`src/rtl/al_is_dispatch_if.sv`:
```
// Bundle of rename-side and issue-side signals around the allocation-to-issue dispatch buffer.
// The master side drives groups and issue backpressure; the slave side is the dispatch buffer.
interface al_is_dispatch_if #(
  parameter int INST_WIDTH = 56,
  parameter int INST_PORT  = 4,
  parameter int BRN_WIDTH  = 7,
  parameter int PTR_BITS   = 2,
  parameter int CNT_WIDTH  = 16
);
  logic [INST_PORT*INST_WIDTH-1:0] grp_frm_ren;
  logic                            grp_vld_frm_ren;
  logic                            lop_sta_frm_ren;
  logic                            rdy_to_ren;
  logic [INST_PORT*INST_WIDTH-1:0] inst_to_is;
  logic                            lop_sta_to_is;
  logic                            ful_frm_is;
  logic [BRN_WIDTH-1:0]            fls_frm_rob;
  logic [PTR_BITS:0]               buf_cnt;
  logic [CNT_WIDTH-1:0]            stl_cnt;

  modport master (
    output grp_frm_ren, grp_vld_frm_ren, lop_sta_frm_ren, ful_frm_is, fls_frm_rob,
    input  rdy_to_ren, inst_to_is, lop_sta_to_is, buf_cnt, stl_cnt
  );

  modport slave (
    input  grp_frm_ren, grp_vld_frm_ren, lop_sta_frm_ren, ful_frm_is, fls_frm_rob,
    output rdy_to_ren, inst_to_is, lop_sta_to_is, buf_cnt, stl_cnt
  );
endinterface

```
`src/rtl/al_is_dispatch.sv`:
```
// Dispatch buffer between rename and issue: queues 4-wide groups, presents each exactly once,
// honours issue-queue full, squashes on ROB flush and counts stalled cycles.
module al_is_dispatch #(
  parameter int INST_WIDTH   = 56,
  parameter int INST_PORT    = 4,
  parameter int BIT_INST_VLD = 55,
  parameter int BRN_WIDTH    = 7,
  parameter int BUF_DEPTH    = 4,
  parameter int PTR_BITS     = 2,
  parameter int CNT_WIDTH    = 16
) (
  input  logic            clk,
  input  logic            rst_n,
  al_is_dispatch_if.slave bus
);

  localparam int GRP_W = INST_PORT * INST_WIDTH;
  localparam int ENT_W = GRP_W + 1;
  localparam logic [PTR_BITS:0] DEPTH_CNT = (PTR_BITS + 1)'(BUF_DEPTH);

  typedef enum logic [1:0] {IDLE, ACTV, STAL, FLSH} state_t;

  state_t               state_reg, state_next;
  logic [PTR_BITS-1:0]  wr_ptr_reg, rd_ptr_reg;
  logic [PTR_BITS:0]    buf_cnt_reg, buf_cnt_next;
  logic [CNT_WIDTH-1:0] stl_cnt_reg;
  logic [GRP_W-1:0]     inst_reg;
  logic                 lop_sta_reg;
  logic [ENT_W-1:0]     buf_mem [BUF_DEPTH];

  logic [INST_PORT-1:0] slot_vld;
  logic                 flush;
  logic                 grp_any;
  logic                 rdy;
  logic                 push;
  logic                 pop;
  logic                 stall;

  for (genvar gi = 0; gi < INST_PORT; gi++) begin : g_slot_vld
    assign slot_vld[gi] = bus.grp_frm_ren[gi*INST_WIDTH + BIT_INST_VLD];
  end

  assign flush   = bus.fls_frm_rob[BRN_WIDTH-1];
  assign grp_any = |slot_vld;

  // Ready depends on registered state only, so issue backpressure never reaches rename combinationally.
  always_comb begin
    rdy   = 1'b0;
    push  = 1'b0;
    pop   = 1'b0;
    stall = 1'b0;
    rdy   = (buf_cnt_reg < DEPTH_CNT) && (state_reg != FLSH);
    push  = bus.grp_vld_frm_ren && rdy && grp_any && !flush;
    pop   = (buf_cnt_reg != '0) && !bus.ful_frm_is && !flush && (state_reg != FLSH);
    stall = (buf_cnt_reg != '0) && bus.ful_frm_is && !flush;
  end

  always_comb begin
    buf_cnt_next = buf_cnt_reg;
    if (push && !pop) begin
      buf_cnt_next = buf_cnt_reg + 1'b1;
    end else if (!push && pop) begin
      buf_cnt_next = buf_cnt_reg - 1'b1;
    end
  end

  always_comb begin
    state_next = state_reg;
    if (flush) begin
      state_next = FLSH;
    end else begin
      case (state_reg)
        IDLE: if (push) state_next = ACTV;
        ACTV: begin
          if (bus.ful_frm_is && (buf_cnt_reg != '0)) begin
            state_next = STAL;
          end else if (buf_cnt_next == '0) begin
            state_next = IDLE;
          end
        end
        STAL: if (!bus.ful_frm_is) state_next = ACTV;
        FLSH: state_next = IDLE;
        default: state_next = IDLE;
      endcase
    end
  end

  // Storage array carries no reset so it maps onto plain RAM; only pointers track validity.
  always_ff @(posedge clk) begin
    if (push) begin
      buf_mem[wr_ptr_reg] <= {bus.lop_sta_frm_ren, bus.grp_frm_ren};
    end
  end

  always_ff @(posedge clk or negedge rst_n) begin
    if (!rst_n) begin
      state_reg   <= IDLE;
      wr_ptr_reg  <= '0;
      rd_ptr_reg  <= '0;
      buf_cnt_reg <= '0;
      inst_reg    <= '0;
      lop_sta_reg <= 1'b0;
    end else begin
      state_reg <= state_next;
      if (flush) begin
        wr_ptr_reg  <= '0;
        rd_ptr_reg  <= '0;
        buf_cnt_reg <= '0;
        inst_reg    <= '0;
        lop_sta_reg <= 1'b0;
      end else begin
        buf_cnt_reg <= buf_cnt_next;
        if (push) begin
          wr_ptr_reg <= wr_ptr_reg + 1'b1;
        end
        // The issue queue latches any valid slot, so the output is zeroed whenever nothing pops.
        if (pop) begin
          rd_ptr_reg  <= rd_ptr_reg + 1'b1;
          inst_reg    <= buf_mem[rd_ptr_reg][GRP_W-1:0];
          lop_sta_reg <= buf_mem[rd_ptr_reg][GRP_W];
        end else begin
          inst_reg    <= '0;
          lop_sta_reg <= 1'b0;
        end
      end
    end
  end

  always_ff @(posedge clk or negedge rst_n) begin
    if (!rst_n) begin
      stl_cnt_reg <= '0;
    end else if (stall && (stl_cnt_reg != '1)) begin
      stl_cnt_reg <= stl_cnt_reg + 1'b1;
    end
  end

  assign bus.rdy_to_ren    = rdy;
  assign bus.inst_to_is    = inst_reg;
  assign bus.lop_sta_to_is = lop_sta_reg;
  assign bus.buf_cnt       = buf_cnt_reg;
  assign bus.stl_cnt       = stl_cnt_reg;

endmodule

```
`src/flat_wrapper.sv`:
```
// flat-port wrapper written by rule: the top's interface ports become plain ports
module al_is_dispatch_flat 
#(
  parameter int INST_WIDTH   = 56,
  parameter int INST_PORT    = 4,
  parameter int BIT_INST_VLD = 55,
  parameter int BRN_WIDTH    = 7,
  parameter int BUF_DEPTH    = 4,
  parameter int PTR_BITS     = 2,
  parameter int CNT_WIDTH    = 16
)
  (clk, rst_n, bus_grp_frm_ren, bus_grp_vld_frm_ren, bus_lop_sta_frm_ren, bus_ful_frm_is, bus_fls_frm_rob, bus_rdy_to_ren, bus_inst_to_is, bus_lop_sta_to_is, bus_buf_cnt, bus_stl_cnt);
  al_is_dispatch_if #(.INST_WIDTH(INST_WIDTH), .INST_PORT(INST_PORT), .BRN_WIDTH(BRN_WIDTH), .PTR_BITS(PTR_BITS), .CNT_WIDTH(CNT_WIDTH)) bus_i ();
  input  logic clk;
  input  logic rst_n;
  input wire logic [$bits(bus_i.grp_frm_ren)-1:0] bus_grp_frm_ren;
  input wire logic [$bits(bus_i.grp_vld_frm_ren)-1:0] bus_grp_vld_frm_ren;
  input wire logic [$bits(bus_i.lop_sta_frm_ren)-1:0] bus_lop_sta_frm_ren;
  input wire logic [$bits(bus_i.ful_frm_is)-1:0] bus_ful_frm_is;
  input wire logic [$bits(bus_i.fls_frm_rob)-1:0] bus_fls_frm_rob;
  output wire logic [$bits(bus_i.rdy_to_ren)-1:0] bus_rdy_to_ren;
  output wire logic [$bits(bus_i.inst_to_is)-1:0] bus_inst_to_is;
  output wire logic [$bits(bus_i.lop_sta_to_is)-1:0] bus_lop_sta_to_is;
  output wire logic [$bits(bus_i.buf_cnt)-1:0] bus_buf_cnt;
  output wire logic [$bits(bus_i.stl_cnt)-1:0] bus_stl_cnt;
  assign bus_i.grp_frm_ren = bus_grp_frm_ren;
  assign bus_i.grp_vld_frm_ren = bus_grp_vld_frm_ren;
  assign bus_i.lop_sta_frm_ren = bus_lop_sta_frm_ren;
  assign bus_i.ful_frm_is = bus_ful_frm_is;
  assign bus_i.fls_frm_rob = bus_fls_frm_rob;
  assign bus_rdy_to_ren = bus_i.rdy_to_ren;
  assign bus_inst_to_is = bus_i.inst_to_is;
  assign bus_lop_sta_to_is = bus_i.lop_sta_to_is;
  assign bus_buf_cnt = bus_i.buf_cnt;
  assign bus_stl_cnt = bus_i.stl_cnt;
  al_is_dispatch #(.INST_WIDTH(INST_WIDTH), .INST_PORT(INST_PORT), .BIT_INST_VLD(BIT_INST_VLD), .BRN_WIDTH(BRN_WIDTH), .BUF_DEPTH(BUF_DEPTH), .PTR_BITS(PTR_BITS), .CNT_WIDTH(CNT_WIDTH)) u_core (.clk(clk), .rst_n(rst_n), .bus(bus_i));
endmodule
```
`config.mk`:
```
export PLATFORM = ihp-sg13g2
export DESIGN_NAME = al_is_dispatch_flat
export DESIGN_NICKNAME = d
export VERILOG_FILES = /design/src/rtl/al_is_dispatch_if.sv /design/src/rtl/al_is_dispatch.sv /design/src/flat_wrapper.sv
export SDC_FILE = /design/constraint.sdc
export NUM_CORES = 1
export LEC_CHECK = 0
export BUFFER_PORTS_ARGS = -buffer_cell sg13g2_buf_2
export CAP_MARGIN = 20
export CORE_AREA = 22 22 476 524
export DETAILED_ROUTE_END_ITERATION = 10
export DIE_AREA = 0 0 498 546
export PLACE_DENSITY = 0.61
export SYNTH_ARGS = -nofsm -noshare
export SYNTH_HDL_FRONTEND = slang
export SYNTH_SLANG_ARGS = --single-unit
```
`constraint.sdc`:
```
create_clock -name clk -period 1.76 [get_ports clk]
set_input_delay 0.44 -clock clk [delete_from_list [all_inputs] [get_ports clk]]
set_output_delay 0.44 -clock clk [all_outputs]
set_load 0.005 [all_outputs]
```
==> results of run 1 <==
## routing by layer
metal	vias to the layer above	routed length, um	GRT usage
Metal4	6	444	0
Metal5	-	49	0
Metal1	14100	-	-
Metal3	74	78900	0.136
Metal2	11600	83600	0.175
## synth_stat cells, types with 7 or more instances
| cell | count | area (um2) |
|---|---|---|
| a21oi_1 | 13 | 118 |
| buf_1 | 50 | 363 |
| buf_16 | 97 | 4400 |
| buf_2 | 33 | 299 |
| buf_4 | 7 | 102 |
| buf_8 | 18 | 425 |
| dfrbpq_1 | 1150 | 56300 |
| inv_1 | 7 | 38.1 |
| mux2_1 | 903 | 16400 |
| mux4_1 | 225 | 8570 |
| nand2_1 | 8 | 58.1 |
| nand4_1 | 10 | 109 |
| nor2_1 | 7 | 50.8 |
| nor2b_1 | 226 | 2050 |
| xor2_1 | 11 | 160 |
## what timing repair did
| action | in CTS | in global routing |
|---|---|---|
| hold endpoints to repair | 0 | 0 |
| hold buffers | 0 | 0 |
| endpoints found under the setup margin | 7 | 2 |
| gates resized for setup | 1 | 0 |
| gates cloned | 0 | 0 |
| pin swaps | 0 | 1 |
## path summary, 6_finish.rpt
path | depth (start not counted) | end | slack [ps]
min reg2reg | 1 | u_core.bus.stl_cnt[9]$_DFFE_PN0P_ | 290
min in group asynchronous | 3 | u_core.bus.inst_to_is[103]$_DFF_PN0_ | 420
min | 2 | u_core.buf_mem[1][87]$_DFFE_PP_ | 220
max in group asynchronous | 4 | u_core.bus.inst_to_is[201]$_DFF_PN0_ | 950
max | 8 | u_core.buf_mem[1][29]$_DFFE_PP_ | 190
max reg2reg | 8 | u_core.buf_mem[1][29]$_DFFE_PP_ | 190
## area by class of cell
type                       instances  area (um2)  area share
tie                              900        6530      0.0592
sequential                      1150       56300       0.511
multi-input combinational       1451       28000       0.254
clock buffer                     209        9480      0.0859
timing repair buffer             863        9890      0.0897
inverter                           7        38.1    0.000345
clock inverter                     1        7.26   0.0000658
## per-stage QoR
stage                     setup TNS [ps]   util  cells  total power [mW]  worst slack, ps
after floorplan                        0      -   3713              51.8              159
after global placement            -53010  0.445   4368              54.0             -211
after detailed placement          -59470  0.445   4371              54.2             -333
after CTS                              0  0.487   4581              79.8             72.4
after global routing                   0  0.487   4581              81.8             2.60
final                                  0  0.487   4581              79.3              193
## worst max-delay path, cell delays in order, from the launching register on
cell      delay (ps)
dfrbpq_1         230
nor2_2           100
nand4_1          220
nor3_2           190
buf_8            160
buf_16           100
buf_16            70
buf_2            160
mux2_1           200
## power breakdown
part,switching [mW],internal [mW]
Sequential,1.90,43.5
Combinational,2.50,5.93
Clock,8.22,17.3
Total,12.6,66.7
## cells by family after synthesis
| logic type | Yosys count | synth area share |
|---|---|---|
| simple gates | 288 | 0.0296 |
| flops | 1150 | 0.626 |
| compound gates | 21 | 0.00228 |
| buf+inv | 212 | 0.0625 |
| other cells | 1 | 0.0000806 |
| mux | 1128 | 0.277 |
| xor+xnor | 14 | 0.00226 |
==> flow_metrics.py, run 1 <==
metrics = {
    "hold_path": {
        "hold_path_class": "in -> reg",
        "hp-start": "bus_grp_frm_ren[87]",
    },
    "clocking": {
        "numCtsBuffers": 193,
        "clk-insertion-delay-late_ps": 430,
        "clk_pin_slew_ps": 30,
        "cts_tree": "done",
        "cts_setup_buffers": 0,
        "cts.sinks": 1150,
        "clockBufferDepth": 4,
        "htree_levels": 5,
        "cts-root-buf": "buf_16",
    },
    "yosys": {
        "syn_area_um2": 90000,
        "synth.distinct_cells": 32,
        "synth_cells": 2814,
        "yosysSeqAreaShare": 0.626,
        "yosys_warnings": 1,
        "ys_seq_elements": 1150,
        "yosys_most_used_dff": "dfrbpq_1",
        "avgSynthCellArea_um2": 32.0,
    },
    "finish": {
        "synthToLayoutAreaGrowth_pct": 22.6,
        "final_common_cell": "dfrbpq_1",
        "antenna_cells": 0,
        "drive_above_1_share": 0.206,
        "final_cell_mix": "1,150 x dfrbpq_1, 903 x mux2_1, 900 x tiehi, 560 x buf_2, 226 x nor2b_1",
        "final_nets": 4802,
        "largest_register_ff_count": 900,
        "finish.instance_area_um2": 110000,
        "final.fill_count": 11900,
    },
    "grt": {
        "antenna_found_initial": 3,
        "grt_use_total": 0.0768,
        "grt_max_degree": 17,
        "grt_pass1_vias": 29700,
        "grt_pass1_wl_mm": 239,
        "overflow": 0,
    },
    "drt": {
        "firstDrtPassIters": 4,
        "drt.antenna.violating_nets": 0,
        "wl_mm": 163,
        "first_iter_violations": 852,
        "routedWlPerCell_um": 35.6,
        "vias": 25700,
        "via_per_inst": 5.62,
        "drc": 0,
    },
    "placement": {
        "dp.final_hpwl_mm": 124,
        "placed_area_um2": 101000,
        "portBuffers": 474,
        "place_congestion": 0.543,
    },
    "sta": {
        "whs_ps": 222,
        "max_freq_mhz": 638,
        "fin_crit_sh": 0.890,
        "setup_violations": 0,
        "worstMarginPinSlew_ps": 409,
        "fin_crit_ps": 1570,
        "skew_ps": 10.4,
        "finalHoldViolCount": 0,
        "drv_fanout": 1,
        "finalMaxSlewViolations": 0,
        "rsz0062_at_grt": "false",
        "slew_headroom": 0.837,
    },
    "floorplanning": {
        "die_width_um": 498,
        "pin_count": 481,
        "start_util": 0.398,
        "tap_cells": 0,
        "die_y_um": 546,
        "num_rows": 132,
        "die-area_um2": 272000,
        "core_area_um2": 226000,
    },
    "outcome": {
        "violations": "fanout limit",
        "status": "finished, violations left",
    },
    "critical_path": {
        "timing.rr.start": "u_core.bus.buf_cnt[2]$_DFF_PN0_",
        "required_ps": 2060,
        "startpoint": "u_core.bus.buf_cnt[2]$_DFF_PN0_",
        "worst_setup_path_end_kind": "register",
        "crit_arrival_ps": 1870,
        "cp-start-kind": "register",
        "path_class": "reg -> reg",
        "path_max_fanout": 8,
    },
    "power": {
        "p_leak_nw": 8160,
        "power_density_nw_per_um2": 719,
        "irDropWorstVdd_mv": 52.8,
    },
    "job": {
        "max-cap-violations": 0,
    },
}
No activity file was read; power rests on OpenSTA's default activity.
==> inputs of run 2 (changes only) <==
--- a/config.mk
+++ b/config.mk
@@ -5,7 +5,7 @@
 export SDC_FILE = /design/constraint.sdc
 export NUM_CORES = 1
 export LEC_CHECK = 0
-export BUFFER_PORTS_ARGS = -buffer_cell sg13g2_buf_2
+export BUFFER_PORTS_ARGS = -buffer_cell sg13g2_buf_1
 export CAP_MARGIN = 20
 export CORE_AREA = 22 22 476 524
 export DETAILED_ROUTE_END_ITERATION = 10
==> run 2 against run 1 <==
Effect of this change:
- combinational power about the same
- critical path depth unchanged
- first-iteration DRC count decreased by 12%
- highest routed layer unchanged
- the run still ends with fanout limit unresolved
- largest power group unchanged
==> flow_metrics.py, run 2 (same netlist as run 1, synthesis figures left out) <==
metrics = {
    "outcome": {
        "status": "finished, violations left",
        "violations": "fanout limit",
    },
    "critical_path": {
        "worst_setup_path_end_kind": "register",
        "path_max_fanout": 8,
        "crit_arrival_ps": 1850,
        "path_class": "reg -> reg",
        "cp-start-kind": "register",
        "required_ps": 2070,
    },
    "sta": {
        "max_freq_mhz": 648,
        "skew_ps": 12.7,
        "setup_tns_ps": 0,
        "setup_violations": 0,
        "finalHoldViolCount": 0,
        "rsz0062_at_grt": "false",
        "worstMarginPinSlew_ps": 371,
        "fin_crit_ps": 1540,
        "fin_crit_sh": 0.877,
        "drv_fanout": 1,
        "finalMaxSlewViolations": 0,
        "slew_headroom": 0.852,
    },
    "power": {
        "p_leak_nw": 8170,
        "fin_total_pwr_mw": 79.4,
        "power_density_nw_per_um2": 722,
        "irDropWorstVdd_mv": 18.6,
    },
    "placement": {
        "dp.final_hpwl_mm": 124,
        "placed_area_um2": 100000,
        "portBuffers": 474,
        "place_congestion": 0.545,
    },
    "finish": {
        "finish.instance_area_um2": 110000,
        "drive_above_1_share": 0.102,
        "final_nets": 4811,
        "largest_register_ff_count": 900,
        "synthToLayoutAreaGrowth_pct": 22.2,
        "final_common_cell": "dfrbpq_1",
        "final.fill_count": 11900,
        "final_cell_mix": "1,150 x dfrbpq_1, 903 x mux2_1, 900 x tiehi, 617 x buf_1, 233 x buf_16",
        "antenna_cells": 0,
    },
    "clocking": {
        "cts_hold_buf": 0,
        "numCtsBuffers": 193,
        "cts_tree": "done",
        "clockBufferDepth": 4,
        "clk_pin_slew_ps": 30,
        "htree_levels": 5,
        "cts.sinks": 1150,
        "clk-insertion-delay-late_ps": 430,
        "cts-root-buf": "buf_16",
    },
    "grt": {
        "grt_pass1_vias": 29600,
        "grt_max_degree": 17,
        "grt_pass1_wl_mm": 238,
        "overflow": 0,
        "antenna_found_initial": 4,
        "grt_use_total": 0.0764,
    },
    "drt": {
        "wl_mm": 162,
        "via_per_inst": 5.60,
        "routedWlPerCell_um": 35.2,
        "vias": 25700,
        "drc": 0,
        "drt.antenna.violating_nets": 0,
        "firstDrtPassIters": 4,
        "first_iter_violations": 748,
    },
    "floorplanning": {
        "start_util": 0.398,
        "num_rows": 132,
        "die_width_um": 498,
        "die_y_um": 546,
        "die-area_um2": 272000,
        "pin_count": 481,
        "tap_cells": 0,
        "core_area_um2": 226000,
    },
    "job": {
        "max-cap-violations": 0,
    },
    "hold_path": {
        "hold_path_class": "in -> reg",
    },
}
==> run 2: cell count changes in the layout (fill, tap and decap cells not counted), sizes merged <==
cell	before	now
buf	1072	1081
==> run 2: critical path, cell delays in order (launching register included) <==
cell and delay (ps):
dfrbpq_1 210, nand2_1 60, buf_1 150, and4_1 230, nand3_1 190, buf_4 150, buf_4 100, buf_2 160
mux2_1 160
==> run 2: power by group <==
group          internal, mW  switching [mW]
sequential             43.5            1.95
clock                  17.3            8.19
combinational          5.87            2.59
==> run 2: area by class of cell <==
cell class                      instances  area [um2]  area share
Timing Repair Buffer                  872        9550      0.0868
Tie cell                              900        6530      0.0594
Multi-Input combinational cell       1451       28000       0.255
Sequential cell                      1150       56300       0.512
Clock inverter                          1        7.26   0.0000660
Clock buffer                          209        9480      0.0862
Inverter                                7        38.1    0.000346
==> run 2: through the flow <==
stage | instances | hold WS (ps) | worst slack, ps | util
2_1_floorplan | 3713 | 272 | 159 | -
3_3_place_gp | 4378 | 283 | -223 | 0.444
3_5_place_dp | 4379 | 281 | -479 | 0.444
4_1_cts | 4589 | 80.8 | 64.2 | 0.486
5_1_grt | 4590 | 99.9 | 62.8 | 0.486
6_report | 4590 | 237 | 217 | 0.486
==> run 2: final timing paths <==
check	startpoint	to	slack, ps	cells after the start
min in group asynchronous	rst_n	u_core.bus.inst_to_is[92]$_DFF_PN0_	370	2
worst min-delay path	bus_grp_frm_ren[6]	u_core.buf_mem[1][6]$_DFFE_PP_	240	2
max in group asynchronous	rst_n	u_core.bus.stl_cnt[9]$_DFFE_PN0P_	900	4
worst min register to register	u_core.bus.stl_cnt[9]$_DFFE_PN0P_	u_core.bus.stl_cnt[9]$_DFFE_PN0P_	290	1
worst max-delay path	u_core.state_reg[0]$_DFFE_PN0P_	u_core.buf_mem[3][61]$_DFFE_PP_	220	8
worst max register to register	u_core.state_reg[0]$_DFFE_PN0P_	u_core.buf_mem[3][61]$_DFFE_PP_	220	8
==> run 2: timing repair <==
item,4_1_cts,5_1_grt
pin swaps,1,1
gates cloned,0,0
gates resized for setup,1,0
setup endpoints to repair,8,8
setup buffers,0,1
==> run 2: per-layer routing <==
metal	part of all wire	vias to the layer above	global-route usage	routed length [um]
Metal4	0.0042	8	0	678
Metal1	-	14100	-	-
Metal3	0.48	97	0.134	77700
Metal5	0.00032	-	0	51
Metal2	0.51	11500	0.175	83200
==> inputs of run 3 (changes only) <==
--- a/config.mk
+++ b/config.mk
@@ -10,7 +10,9 @@
 export CORE_AREA = 22 22 476 524
 export DETAILED_ROUTE_END_ITERATION = 10
 export DIE_AREA = 0 0 498 546
-export PLACE_DENSITY = 0.61
+export GPL_TIMING_DRIVEN = 0
+export HOLD_SLACK_MARGIN = 0.12
+export PLACE_DENSITY_LB_ADDON = 0.12
 export SYNTH_ARGS = -nofsm -noshare
 export SYNTH_HDL_FRONTEND = slang
 export SYNTH_SLANG_ARGS = --single-unit
==> run 3 against run 2 <==
Effect of this change:
- the run still ends with fanout limit unresolved
- sequential share of layout area decreased by 1.4 points
- cell count increased by 2.4%
- combinational power increased by 0.5%
- via count increased by 2.8%
- critical path depth increased by 4
==> flow_metrics.py, run 3 (same netlist as run 1, synthesis figures left out) <==
metrics = {
    "clocking": {
        "numCtsBuffers": 193,
        "htree_levels": 5,
        "clockBufferDepth": 4,
        "clk_pin_slew_ps": 30,
        "clk-insertion-delay-late_ps": 430,
        "cts.sinks": 1150,
        "cts-root-buf": "buf_16",
        "cts_tree": "done",
    },
    "drt": {
        "drt.antenna.violating_nets": 0,
        "wl_metal4_mm": 1.05,
        "via_per_inst": 5.62,
        "vias": 26400,
        "firstDrtPassIters": 4,
        "first_iter_violations": 942,
        "dr_wl_metal3_mm": 86.7,
        "drc": 0,
        "routedWlPerCell_um": 37.8,
        "wl_metal2_mm": 90.0,
        "wl_mm": 178,
    },
    "grt": {
        "overflow": 0,
        "antenna_found_initial": 4,
        "grt_pass1_vias": 30400,
        "grt_use_total": 0.0838,
        "grt_pass1_wl_mm": 255,
        "grt_max_degree": 17,
    },
    "floorplanning": {
        "die_width_um": 498,
        "core_area_um2": 226000,
        "die-area_um2": 272000,
        "num_rows": 132,
        "pin_count": 481,
        "die_y_um": 546,
        "start_util": 0.398,
        "tap_cells": 0,
    },
    "finish": {
        "multi_input_area_um2": 28000,
        "final_core_util": 0.500,
        "final_nets": 4920,
        "drive_above_1_share": 0.0994,
        "seqCellArea_um2": 56300,
        "final_common_cell": "dfrbpq_1",
        "final.fill_count": 11800,
        "synthToLayoutAreaGrowth_pct": 25.7,
        "largest_register_ff_count": 900,
        "final_cell_mix": "1,150 x dfrbpq_1, 903 x mux2_1, 900 x tiehi, 644 x buf_1, 307 x buf_16",
        "finish.instance_area_um2": 113000,
    },
    "critical_path": {
        "timing.rr.start": "u_core.state_reg[0]$_DFFE_PN0P_",
        "critical-path-max-stage-delay_ps": 200,
        "worst_setup_path_end_kind": "register",
        "critPathSlowestCell": "mux2_1",
        "cp-endpoint": "u_core.buf_mem[0][48]$_DFFE_PP_",
        "r2r_slack_ps": 90,
        "path_max_fanout": 8,
        "path_class": "reg -> reg",
        "r2r_cells": 12,
        "crit_path_frequent_cell": "buf_8",
        "reg2reg_to": "u_core.buf_mem[0][48]$_DFFE_PP_",
        "required_ps": 2070,
        "startpoint": "u_core.state_reg[0]$_DFFE_PN0P_",
        "cp-start-kind": "register",
        "crit_arrival_ps": 1980,
        "path_cells": "buf_4, nand2_1, buf_8, nand4_1, buf_8, buf_4, nor3_2, buf_8, buf_16, buf_16, buf_2, mux2_1",
    },
    "sta": {
        "fin_crit_ps": 1670,
        "skew_ps": 10.7,
        "fin_crit_sh": 0.950,
        "slew_headroom": 0.811,
        "rsz0062_at_grt": "false",
        "worstMarginPinSlew_ps": 473,
        "finalMaxSlewViolations": 0,
        "whs_ps": 225,
        "drv_fanout": 1,
        "setup_tns_ps": 0,
        "setup_violations": 0,
        "finalHoldViolCount": 0,
        "max_freq_mhz": 598,
    },
    "placement": {
        "placed_area_um2": 101000,
        "portBuffers": 469,
        "place_congestion": 0.546,
        "dp.final_hpwl_mm": 133,
    },
    "power": {
        "irDropWorstVdd_mv": 8.92,
        "p_leak_nw": 8030,
        "power_density_nw_per_um2": 703,
        "fin_total_pwr_mw": 79.5,
    },
    "hold_path": {
        "hold_path_class": "in -> reg",
    },
    "job": {
        "max-cap-violations": 0,
    },
    "outcome": {
        "status": "finished, violations left",
        "violations": "fanout limit",
    },
}
run 3: worst min path at each step:
stage / start / end / slack, ps / depth (start not counted)
after floorplan: u_core.bus.stl_cnt[3]$_DFFE_PN0P_ / u_core.bus.stl_cnt[3]$_DFFE_PN0P_ / 270 / 1
after global placement: u_core.bus.stl_cnt[3]$_DFFE_PN0P_ / u_core.bus.stl_cnt[3]$_DFFE_PN0P_ / 280 / 1
after detailed placement: u_core.bus.stl_cnt[9]$_DFFE_PN0P_ / u_core.bus.stl_cnt[9]$_DFFE_PN0P_ / 280 / 1
after CTS: bus_grp_frm_ren[46] / u_core.buf_mem[1][46]$_DFFE_PP_ / 120 / 2
after global routing: bus_grp_frm_ren[222] / u_core.buf_mem[3][222]$_DFFE_PP_ / 120 / 2
final: bus_grp_frm_ren[111] / u_core.buf_mem[0][111]$_DFFE_PP_ / 230 / 2
run 3: final cells by class:
cell class,instances,share of cell area
clock buffers,209,0.0838
tie cells,900,0.0578
clock inverters,1,0.0000642
plain buffers,205,0.0494
multi-input cells,1451,0.248
diodes,2,0.0000963
repair buffers,776,0.0625
inverters,7,0.000337
flip-flops and latches,1150,0.498
run 3: power breakdown:
group / internal (mW) / switching [mW]
Sequential: 43.5 / 1.89
Combinational: 6.11 / 2.39
Clock: 17.3 / 8.32
Total: 66.9 / 12.6
run 3: worst max-delay path, delay by kind of cell, from the launching register on:
kind / cells / cell delay (ps)
flip-flops: 1 / 170
buffers and inverters: 8 / 870
AND/OR/NAND/NOR: 3 / 320
multiplexers: 1 / 200
run 3: repair_timing:
action                     CTS  global route
hold endpoints to repair   221             0
setup buffers                0            12
hold buffers                85             0
pin swaps                    1             3
resized for setup          111            57
setup endpoints to repair  699           508
run 3: per-stage QoR:
step | setup slack, ps | cells
after CTS | 0.187 | 4686
after detailed placement | -1390 | 4392
after global routing | 1.39 | 4699
final | 87.4 | 4701
after floorplan | 159 | 3713
after global placement | -6230 | 4182
run 3: routing by layer:
layer	vias up	GRT usage	part of all wire
Metal5	-	0	0.00028
Metal4	6	0.000444	0.0059
Metal3	93	0.149	0.49
Metal2	12100	0.189	0.51
Metal1	14300	-	-
